--- src/rtl/decode_stage.sv ---
// RV32IM decode stage: splits the instruction into fields, forms the sign-extended
// immediate and register-use flags, and inserts one bubble per load-use dependency.
module decode_stage #(
  parameter int WORD_SIZE = 32,
  parameter int CNT_WIDTH = 16
) (
  input  logic                 aclk,
  input  logic                 aresetn,
  input  logic                 in_valid,
  input  logic [31:0]          in_instr,
  input  logic [WORD_SIZE-1:0] in_pc,
  output logic                 in_ready,
  input  logic                 stall,
  input  logic                 flush,
  output logic                 out_valid,
  output logic [WORD_SIZE-1:0] out_pc,
  output logic [6:0]           out_opcode,
  output logic [2:0]           out_funct3,
  output logic [6:0]           out_funct7,
  output logic [4:0]           out_rs1,
  output logic [4:0]           out_rs2,
  output logic [4:0]           out_rd,
  output logic [WORD_SIZE-1:0] out_immediate,
  output logic                 out_uses_rs1,
  output logic                 out_uses_rs2,
  output logic                 out_writes_rd,
  output logic                 out_illegal,
  output logic [CNT_WIDTH-1:0] bubble_count
);

  localparam logic [6:0] OP_ALU     = 7'b0110011;
  localparam logic [6:0] OP_ALU_IMM = 7'b0010011;
  localparam logic [6:0] OP_LOAD    = 7'b0000011;
  localparam logic [6:0] OP_STORE   = 7'b0100011;
  localparam logic [6:0] OP_BRANCH  = 7'b1100011;
  localparam logic [6:0] OP_JALR    = 7'b1100111;
  localparam logic [6:0] OP_JUMP    = 7'b1101111;
  localparam logic [6:0] OP_LUI     = 7'b0110111;
  localparam logic [6:0] OP_AUIPC   = 7'b0010111;

  logic [6:0]           dec_opcode;
  logic [4:0]           dec_rd;
  logic [4:0]           dec_rs1;
  logic [4:0]           dec_rs2;
  logic [31:0]          dec_imm;
  logic [WORD_SIZE-1:0] dec_imm_ext;
  logic                 dec_uses_rs1;
  logic                 dec_uses_rs2;
  logic                 dec_writes_rd;
  logic                 dec_illegal;
  logic                 hazard;

  assign dec_opcode  = in_instr[6:0];
  assign dec_rd      = in_instr[11:7];
  assign dec_rs1     = in_instr[19:15];
  assign dec_rs2     = in_instr[24:20];
  assign dec_imm_ext = WORD_SIZE'($signed(dec_imm));

  always_comb begin
    dec_imm       = '0;
    dec_uses_rs1  = 1'b0;
    dec_uses_rs2  = 1'b0;
    dec_writes_rd = 1'b0;
    dec_illegal   = 1'b0;
    case (dec_opcode)
      OP_ALU: begin
        dec_uses_rs1  = 1'b1;
        dec_uses_rs2  = 1'b1;
        dec_writes_rd = 1'b1;
      end
      OP_ALU_IMM, OP_LOAD, OP_JALR: begin
        dec_imm       = {{20{in_instr[31]}}, in_instr[31:20]};
        dec_uses_rs1  = 1'b1;
        dec_writes_rd = 1'b1;
      end
      OP_STORE: begin
        dec_imm      = {{20{in_instr[31]}}, in_instr[31:25], in_instr[11:7]};
        dec_uses_rs1 = 1'b1;
        dec_uses_rs2 = 1'b1;
      end
      OP_BRANCH: begin
        dec_imm      = {{19{in_instr[31]}}, in_instr[31], in_instr[7],
                        in_instr[30:25], in_instr[11:8], 1'b0};
        dec_uses_rs1 = 1'b1;
        dec_uses_rs2 = 1'b1;
      end
      OP_LUI, OP_AUIPC: begin
        dec_imm       = {in_instr[31:12], 12'b0};
        dec_writes_rd = 1'b1;
      end
      OP_JUMP: begin
        dec_imm       = {{11{in_instr[31]}}, in_instr[31], in_instr[19:12],
                         in_instr[20], in_instr[30:21], 1'b0};
        dec_writes_rd = 1'b1;
      end
      default: dec_illegal = 1'b1;
    endcase
    // x0 is hardwired, so nothing downstream should treat it as a destination
    if (dec_rd == 5'd0) dec_writes_rd = 1'b0;
  end

  assign hazard = in_valid && out_valid && (out_opcode == OP_LOAD) && (out_rd != 5'd0) &&
                  ((dec_uses_rs1 && (dec_rs1 == out_rd)) ||
                   (dec_uses_rs2 && (dec_rs2 == out_rd)));

  assign in_ready = !stall && !hazard;

  always_ff @(posedge aclk or negedge aresetn) begin
    if (!aresetn) begin
      out_valid     <= 1'b0;
      out_pc        <= '0;
      out_opcode    <= '0;
      out_funct3    <= '0;
      out_funct7    <= '0;
      out_rs1       <= '0;
      out_rs2       <= '0;
      out_rd        <= '0;
      out_immediate <= '0;
      out_uses_rs1  <= 1'b0;
      out_uses_rs2  <= 1'b0;
      out_writes_rd <= 1'b0;
      out_illegal   <= 1'b0;
      bubble_count  <= '0;
    end else if (flush) begin
      out_valid <= 1'b0;
    end else if (stall) begin
      out_valid <= out_valid;
    end else if (hazard) begin
      // bubble: the load stays visible in the field registers but is no longer valid
      out_valid <= 1'b0;
      if (bubble_count != {CNT_WIDTH{1'b1}}) bubble_count <= bubble_count + CNT_WIDTH'(1);
    end else begin
      out_valid     <= in_valid;
      out_pc        <= in_pc;
      out_opcode    <= dec_opcode;
      out_funct3    <= in_instr[14:12];
      out_funct7    <= in_instr[31:25];
      out_rs1       <= dec_rs1;
      out_rs2       <= dec_rs2;
      out_rd        <= dec_rd;
      out_immediate <= dec_imm_ext;
      out_uses_rs1  <= dec_uses_rs1;
      out_uses_rs2  <= dec_uses_rs2;
      out_writes_rd <= dec_writes_rd;
      out_illegal   <= dec_illegal;
    end
  end

endmodule

--- config.mk ---
export PLATFORM = ihp-sg13g2
export DESIGN_NAME = decode_stage
export DESIGN_NICKNAME = d
export VERILOG_FILES = /design/src/rtl/decode_stage.sv
export SDC_FILE = /design/constraint.sdc
export NUM_CORES = 1
export LEC_CHECK = 0
export ABC_CLOCK_PERIOD_IN_PS = 2970
export BUFFER_PORTS_ARGS = -buffer_cell sg13g2_buf_1
export CORE_UTILIZATION = 40
export DETAILED_ROUTE_END_ITERATION = 16
export MAX_ROUTING_LAYER = Metal4
export PLACE_DENSITY = 0.67
export SLEW_MARGIN = 40
export SYNTH_ARGS = -nofsm -noshare
export SYNTH_HDL_FRONTEND = slang
export SYNTH_SLANG_ARGS = --single-unit
--- constraint.sdc ---
create_clock -name aclk -period 2.97 [get_ports aclk]
set_input_delay 0.1485 -clock aclk [delete_from_list [all_inputs] [get_ports aclk]]
set_output_delay 0.1485 -clock aclk [all_outputs]
set_load 0.02 [all_outputs]
==> reports/summary.txt, run 1 <==
Critical R2R Launch = out_rd[4]
HPWL Detailed = 17,500 um
Worst-path fanout max = 8
Outcome = finished, violations left
GR peak layer = Metal2
Filler cells = 1,184
Final Core Density = 56.5%
Power, Total = 5.02 mW
Die span in x = 191 um
Global-route wire length before repair = 35,400 um
LEAKAGE = 750 nW
GPL Wtd Cong = 0.692
Post-CTS sizing = 0
Sequential fraction of the synthesis area = 59.1%
CTS tree = done
Slowest stage delay, CP = 350 ps
Initial antenna violation count = 0
Core area = 23,400 sq um
Largest net degree at the start of global routing = 17
GR Layer Usage Metal2 = 22.0%
Synthesis-to-finish area growth = 36.6%
Placed Instance Area = 10,900 sq um
Gr usage total = 12.2%
Critical path, cell by cell = dlygate4sd3_1 > buf_1 > nand3b_1 > a21o_1 > nor4_1 > o21ai_1 > buf_2 > and2_1 > buf_1 > buf_1 > mux2_1
Failing checks = fanout limit
Wire length per cell = 32.5 um
Diode count = 0
Max Buffers Root-to-Sink = 3
Cell area after layout = 13,300 sq um
Via density = 5.77
Synth Instances = 422
Quantity of I/O buffers inserted on ports = 186
Fin Hold WS = 12.4 ps
HP Class = primary input to flop
Clock Latency Late Sink = 370 ps
VDD IR max = 0.00445 V
Worst Setup SP = in_instr[0]
CP Capture Type = flop
Place WS = 644 ps
Ports = 187
Yosys reg bits = 117
Fin cells = 728
First-iteration detailed-routing DRC count = 193
Most frequent CP cell = buf_1
Max_cap viols = 0
Starting Density = 41.4%
Synth warnings = 1
Max Freq = 446 MHz
Syn nets = 491
Vias = 4,202
Tap Count = 0
Grt total ovfl = 0
Vias in the first global route = 4,604
Final WS setup = 730 ps
Normalized max-slew margin = 82.3%
H-tree depth = 5
FF-to-FF path depth = 9
Clock transition at the registers of the reported paths = 20 ps
Clock Skew = 5.33 ps
DIE HEIGHT = 191 um
Minimum clock period = 2240 ps
Post-route antenna net violation count = 0
Max-fanout violation count = 1
Slew Limit Fails = 0
RSZ-0062 raised after global routing = no
Tcrit/Tclk final = 75.4%
Cell total after placement = 622
Hold path startpoint = in_instr[28]
Final Net Count = 788
Mean Syn Cell Area = 23.0 sq um
Setup_tns = 0 ps
Final WL = 23,700 um
Setup CP Type = primary input to flop
Least-Margin Pin Slew = 443 ps
# setup viols final = 0
Hold buffers post-CTS = 46
Power Density = 379 nW/um^2
Grt Metal4 use = 0%
DRC = 0
Slowest CP cell = dlygate4sd3_1
Pre-antenna DRT Iters = 4
CTS sink cnt = 117
Hold Vio Cnt, Final = 0
Share of post-route cells with drive strength above 1 = 7.28%
# Post-CTS Setup Buffers = 0
Metal3 global-route usage = 14.0%
Worst hold path stage count = 2
CTS Buf Count = 49
Core Rows = 40
Critical Path AT = 2480 ps
Mapped Area = 9710 sq um
Root buffer cell = buf_8
Critical path launch point type = primary input
Total Die Area = 36,400 sq um
Distinct cells, synth = 31
Worst Path Required = 3210 ps
## cells in the mapped netlist
| master | number | area share [%] |
|---|---|---|
| buf_4 | 9 | 1.3 |
| and3_1 | 2 | 0.26 |
| xor2_1 | 12 | 1.8 |
| buf_8 | 2 | 0.49 |
| a21oi_1 | 17 | 1.6 |
| a22oi_1 | 3 | 0.34 |
| buf_1 | 9 | 0.67 |
| buf_2 | 3 | 0.28 |
| nand4_1 | 7 | 0.79 |
| nor2b_1 | 7 | 0.65 |
| dfrbpq_1 | 117 | 59 |
| buf_16 | 3 | 1.4 |
| a21o_1 | 18 | 2.4 |
| and4_1 | 4 | 0.60 |
| mux2_1 | 95 | 18 |
| a221oi_1 | 1 | 0.15 |
| nor2_1 | 18 | 1.3 |
| xnor2_1 | 12 | 1.8 |
| a21oi_2 | 1 | 0.15 |
| nor2_2 | 1 | 0.11 |
| nand3_1 | 8 | 0.75 |
| nand2b_1 | 2 | 0.19 |
| nor4_1 | 4 | 0.45 |
| nor3_1 | 7 | 0.65 |
| o21ai_1 | 11 | 1.0 |
| nand3b_1 | 2 | 0.26 |
| inv_1 | 14 | 0.79 |
| and2_1 | 14 | 1.3 |
| nor4_2 | 1 | 0.22 |
| nand2_1 | 14 | 1.0 |
| or2_1 | 4 | 0.37 |
## cell families (layout without fill, tap and decap cells)
group | Yosys count | in the layout | synth area share, %
compound gates | 51 | 51 | 5.61
xor+xnor | 24 | 24 | 3.59
buf+inv | 40 | 346 | 4.97
flops | 117 | 117 | 59.1
mux | 95 | 95 | 17.8
simple gates | 95 | 95 | 9.01
## cells in the final DEF (no fill, tap or decap), types with 3 or more instances in the layout
| master | n |
|---|---|
| nand2_1 | 14 |
| buf_8 | 33 |
| dfrbpq_1 | 117 |
| nor2b_1 | 7 |
| or2_1 | 4 |
| buf_16 | 16 |
| nor4_1 | 4 |
| a21o_1 | 18 |
| xnor2_1 | 12 |
| inv_1 | 25 |
| dlygate4sd3_1 | 46 |
| buf_1 | 225 |
| nand4_1 | 7 |
| nor3_1 | 7 |
| and4_1 | 4 |
| and2_1 | 14 |
| nor2_1 | 18 |
| a22oi_1 | 3 |
| mux2_1 | 95 |
| o21ai_1 | 11 |
| xor2_1 | 12 |
| a21oi_1 | 17 |
| nand3_1 | 8 |
## final timing paths
kind,end,slack (ps)
max in group asynchronous,out_immediate[6],2090
setup / recovery,out_pc[17],730
min in group asynchronous,out_pc[9],130
setup reg to reg,out_pc[17],800
hold reg to reg,out_immediate[20],280
hold / removal,out_funct7[3],10
## critical path: cells and delay by family
family / cells / cell delay [ps]
and+or+nand+nor: 3 / 590
AOI/OAI and AO/OA: 2 / 460
muxes: 1 / 190
buffers and inverters: 5 / 1080
## final cells by class
cell class	count	area (sq um)	share of cell area [%]
Multi-Input combinational cell	265	3490	26.3
Clock buffer	49	1500	11.3
Sequential cell	117	5730	43.2
Clock inverter	11	59.9	0.452
Inverter	14	76.2	0.575
Timing Repair Buffer	272	2390	18.1
## layer usage
layer	routed length [um]	vias up
Metal5	0	-
Metal3	10600	59
Metal4	513	0
Metal1	-	2164
Metal2	12500	1979
## report_power, final
| part | switching, mW | internal [mW] | total [mW] |
|---|---|---|---|
| Sequential | 0.0581 | 2.28 | 2.34 |
| Combinational | 0.241 | 0.199 | 0.440 |
| Clock | 0.638 | 1.60 | 2.24 |
| Total | 0.937 | 4.09 | 5.02 |
## state kept, by name, summed over array words and instances (netlist names)
register	cells
out_rs1	5
out_rs2	5
out_pc	32
out_uses_rs1	1
out_uses_rs2	1
out_funct3	3
out_immediate	32
bubble_count	16
out_opcode	7
out_funct7	7
out_writes_rd	1
out_rd	5
out_illegal	1
out_valid	1
No activity file was read; power rests on OpenSTA's default activity.
==> inputs of run 2 (changes only) <==
ABC_CLOCK_PERIOD_IN_PS = 2000   (was 2970)
PLACE_DENSITY = 0.69   (was 0.67)
clock period = 2 ns   (was 2.97 ns; I/O delays follow)
==> run 2 against run 1 <==
Compared with the run above: the flow still finishes with violations (fanout limit); critical path depth decreased by 1; utilization increased by 1.2 points; worst setup slack got worse by 540 ps; final area increased by 2.2%; via count unchanged; non-clock buffer count increased by 16; final cell count increased by 2.2%; total power increased by 49%; routed wire length decreased by 2.8%; global-route usage decreased by 0.23 points; critical endpoint is now out_pc[26]; largest cell class unchanged; highest routed layer unchanged.
==> reports/summary.txt, run 2 (same netlist as run 1, synthesis figures left out) <==
Least-Margin Pin Slew = 427 ps
Setup CP Type = primary input to flop
Grt total ovfl = 0
Post-route antenna net violation count = 0
Hold endpoint = out_rs2[1]
Die span in x = 191 um
Power Density = 551 nW/um^2
GR Layer Usage Metal2 = 21.4%
LEAKAGE = 739 nW
Metal3 global-route usage = 13.8%
Max Buffers Root-to-Sink = 3
Clock Latency Late Sink = 370 ps
Clock transition at the registers of the reported paths = 20 ps
Hold Vio Cnt, Final = 0
Synthesis-to-finish area growth = 39.6%
Largest registers = out_immediate x32, out_pc x32, bubble_count x16
Int Power = 6.09 mW
RR Endpoint = out_pc[26]
Sw Ratio = 18.4%
Sw Pwr = 1.38 mW
First-iteration detailed-routing DRC count = 215
VDD IR max = 0.00613 V
Core Rows = 40
Largest net degree at the start of global routing = 17
Slew Limit Fails = 0
Diode count = 0
RSZ-0062 raised after global routing = no
Flop pwr share = 46.6%
Tap Count = 0
Final Core Density = 57.8%
Worst hold path stage count = 2
Setup_tns = 0 ps
CP Capture Type = flop
Clock Skew = 4.71 ps
Normalized max-slew margin = 83.0%
Global-route wire length before repair = 34,900 um
Vias in the first global route = 4,663
GR peak layer = Metal2
Most frequent cells in the layout = buf_1 (217), dfrbpq_1 (117), mux2_1 (95), dlygate4sd3_1 (59), buf_8 (35)
Max Freq = 553 MHz
Cell area after layout = 13,500 sq um
Wire length per cell = 30.9 um
Via density = 5.65
Failing checks = fanout limit
DIE HEIGHT = 191 um
CTS sink cnt = 117
Commonest non-fill, non-tap cell in the layout = buf_1
Quantity of I/O buffers inserted on ports = 186
Initial antenna violation count = 0
Clk pwr share = 44.4%
Core area = 23,400 sq um
Starting Density = 41.4%
Minimum clock period = 1810 ps
FF-to-FF path depth = 8
Gr usage total = 11.9%
Tcrit/Tclk final = 90.5%
Critical Path AT = 2050 ps
Worst Setup SP = in_instr[3]
Final Net Count = 804
Max-fanout violation count = 1
Outcome = finished, violations left
Max_cap viols = 0
Pre-antenna DRT Iters = 4
Worst Path Required = 2240 ps
Reg2reg setup slack = 280 ps
Share of post-route cells with drive strength above 1 = 8.60%
Vias = 4,202
Comb pwr share = 9.0%
Hold path startpoint = in_instr[21]
Root buffer cell = buf_8
HPWL Detailed = 17,200 um
CTS Buf Count = 49
Critical path launch point type = primary input
Ports = 187
Critical R2R Launch = out_rd[3]
Grt Metal4 use = 0%
DRC = 0
Power, Total = 7.46 mW
HP Class = primary input to flop
Worst-path fanout max = 8
GPL Wtd Cong = 0.711
Placed Instance Area = 11,000 sq um
# setup viols final = 0
H-tree depth = 5
Total Die Area = 36,400 sq um
Final WL = 23,000 um
Post-CTS sizing = 0
CTS tree = done
==> run 2: worst max-delay path by stage <==
| stage | endpoint |
|---|---|
| after floorplan | out_immediate[26] |
| after global placement | out_pc[5] |
| after detailed placement | out_pc[3] |
| after CTS | out_pc[26] |
| after global routing | out_pc[26] |
| final | out_pc[26] |
==> run 2: cell type report <==
type	instances	area (sq um)
Clock inverter	11	59.9
Inverter	14	76.2
Clock buffer	49	1500
Sequential cell	117	5730
Timing Repair Buffer	288	2680
Multi-Input combinational cell	265	3490
Fill cell	1167	9900
==> run 2: critical path, stage by stage <==
cell and delay [ps]:
dlygate4sd3_1 370, buf_1 120, nand3b_1 220, a21o_1 180, nor4_1 170, o21ai_1 170
and2_1 170, buf_1 160, buf_1 210, mux2_1 180
==> run 2: metal layers <==
layer | up-vias | wire length, um | part of all wire, %
Metal3 | 48 | 10500 | 45
Metal5 | - | 0 | 0
Metal1 | 2193 | - | -
Metal4 | 0 | 201 | 0.87
Metal2 | 1961 | 12300 | 54
==> run 2: per-stage QoR <==
step                      std cells  hold slack, ps  worst slack [ps]
after global routing            744            3.76              30.4
after floorplan                 422             156               659
after global placement          625             238               345
after CTS                       744            4.00               183
after detailed placement        625             248               192
final                           744            16.2               191
==> run 2: power groups by stage <==
stage	registers [mW]	clock network (mW)	logic [mW]
2_1_floorplan	3.61	0	0.231
5_1_grt	3.49	3.49	0.720
6_report	3.48	3.32	0.670
3_5_place_dp	3.49	0	0.605
4_1_cts	3.47	3.35	0.677
3_3_place_gp	3.49	0	0.598
==> run 2: repair_timing <==
action	CTS	global route
endpoints found under the setup margin	0	0
setup buffers	0	0
endpoints found under the hold margin	58	0
hold buffers	59	0
==> inputs of run 3 (changes only) <==
ABC_CLOCK_PERIOD_IN_PS = 1900   (was 2000)
PLACE_DENSITY = 0.67   (was 0.69)
clock period = 1.9 ns   (was 2 ns; I/O delays follow)
==> run 3 against run 2 <==
Compared with the run above: critical path depth shrank 1; first-iteration DRC count shrank 7.9%; highest routed layer unchanged; final area grew 0.20%; non-clock buffer count grew 8; critical path type is now primary input to primary output; utilization grew 0.12 points; flip-flop and latch count is the same; routed wire length grew 2.3%; clock skew grew 17 ps; the flow still finishes with violations (fanout limit).
==> reports/summary.txt, run 3 (same netlist as run 1, synthesis figures left out) <==
Outcome = finished, violations left
Failing checks = fanout limit
GPL Wtd Cong = 0.691
Diode count = 0
FF-to-FF path depth = 8
Commonest non-fill, non-tap cell in the layout = buf_1
CTS Buf Count = 49
Max_cap viols = 0
Final Net Count = 812
Power, Total = 7.86 mW
Gr usage total = 12.1%
Hold Vio Cnt, Final = 0
DRC = 0
Least-Margin Pin Slew = 452 ps
Setup CP Type = primary input to primary output
Reg2reg setup slack = 230 ps
Max Buffers Root-to-Sink = 3
Fin Hold WS = 16.4 ps
Tcrit/Tclk final = 92.8%
Worst Setup SP = in_instr[5]
Core area = 23,400 sq um
HP Class = primary input to flop
Vias = 4,308
Via density = 5.73
Slowest CP cell = dlygate4sd3_1
Crit path to = in_ready
Critical Path AT = 1670 ps
Root buffer cell = buf_8
Post-CTS sizing = 0
Minimum clock period = 1760 ps
LEAKAGE = 739 nW
Cell family with most CP delay = buffers and inverters
RSZ-0062 raised after global routing = no
Grt total ovfl = 0
Worst Path Required = 1800 ps
Post-route antenna net violation count = 0
CTS tree = done
Wire length per cell = 31.3 um
Quantity of I/O buffers inserted on ports = 186
Slowest stage delay, CP = 350 ps
Ports = 187
Clock transition at the registers of the reported paths = 20 ps
Synthesis-to-finish area growth = 39.8%
Critical path, cell by cell = dlygate4sd3_1 > buf_1 > nand3b_1 > a21o_1 > nor4_1 > o21ai_1 > buf_1 > nor2b_1 > buf_1
Most frequent CP cell = buf_1
Max Freq = 567 MHz
Final WS setup = 138 ps
Max-fanout violation count = 1
Fin cells = 752
Starting Density = 41.4%
First-iteration detailed-routing DRC count = 198
Largest net degree at the start of global routing = 17
Tap Count = 0
Filler cells = 1,161
DIE HEIGHT = 191 um
Largest registers = out_immediate x32, out_pc x32, bubble_count x16
Clock Skew = 21.5 ps
Power Density = 579 nW/um^2
H-tree depth = 5
Global-route wire length before repair = 35,500 um
# setup viols final = 0
Clock Latency Late Sink = 380 ps
Pre-antenna DRT Iters = 4
VDD IR max = 0.00850 V
Total Die Area = 36,400 sq um
RR Endpoint = out_pc[8]
Setup_tns = 0 ps
Worst-path fanout max = 7
Initial antenna violation count = 0
WP depth = 9
Most frequent cells in the layout = buf_1 (227), dfrbpq_1 (117), mux2_1 (95), dlygate4sd3_1 (60), buf_8 (33)
CP Capture Type = primary output
Normalized max-slew margin = 82.0%
Cell total after placement = 629
Critical path launch point type = primary input
Die span in x = 191 um
Vias in the first global route = 4,686
Share of post-route cells with drive strength above 1 = 8.11%
CTS sink cnt = 117
Crit path buf inv count = 4
HPWL Detailed = 17,400 um
Place WS = 134 ps
Critical R2R Launch = out_opcode[1]
Slew Limit Fails = 0
Core Rows = 40
Final WL = 23,500 um
==> run 3: changes by cell type in the layout (fill, tap and decap cells not counted), sizes merged <==
cell and delta:
dlygate4sd3 +1, buf +7
==> run 3: layout make-up <==
class	instances	area [sq um]	area share, %
clock inverter	11	59.9	0.441
sequential	117	5730	42.2
multi-input combinational	265	3490	25.7
clock buffer	49	1500	11.1
inverter	14	76.2	0.561
timing repair buffer	296	2710	20.0
==> run 3: worst min path at each step <==
stage,startpoint,to,slack (ps),cells after the start
2_1_floorplan,flush,out_valid,150,1
3_3_place_gp,flush,out_valid,230,2
5_1_grt,in_instr[23],out_rs2[3],30,2
3_5_place_dp,flush,out_valid,240,2
6_report,in_instr[23],out_rs2[3],20,2
4_1_cts,in_instr[5],out_opcode[5],2,2
==> run 3: where the power goes <==
part,switching (mW),total (mW),internal [mW]
Combinational,0.379,0.709,0.330
Sequential,0.0928,3.66,3.57
Clock,0.976,3.49,2.51
Total,1.45,7.86,6.41
==> run 3: through the flow <==
stage          util [%]  instance area, sq um
2_1_floorplan         -                  9710
3_3_place_gp       47.0                 11000
3_5_place_dp       47.0                 11000
4_1_cts            57.6                 13500
5_1_grt            57.9                 13600
6_report           57.9                 13600
==> run 3: repair_timing <==
item	4_1_cts	5_1_grt
endpoints found under the hold margin	56	3
setup buffers	0	3
hold buffers	57	3
endpoints found under the setup margin	0	1
==> run 3: metal layers <==
metal | wire length [um] | vias to the layer above | track usage, %
Metal2 | 12600 | 2015 | 21.8
Metal1 | - | 2224 | -
Metal5 | 0 | - | -
Metal4 | 397 | 0 | 0
Metal3 | 10500 | 69 | 14.1
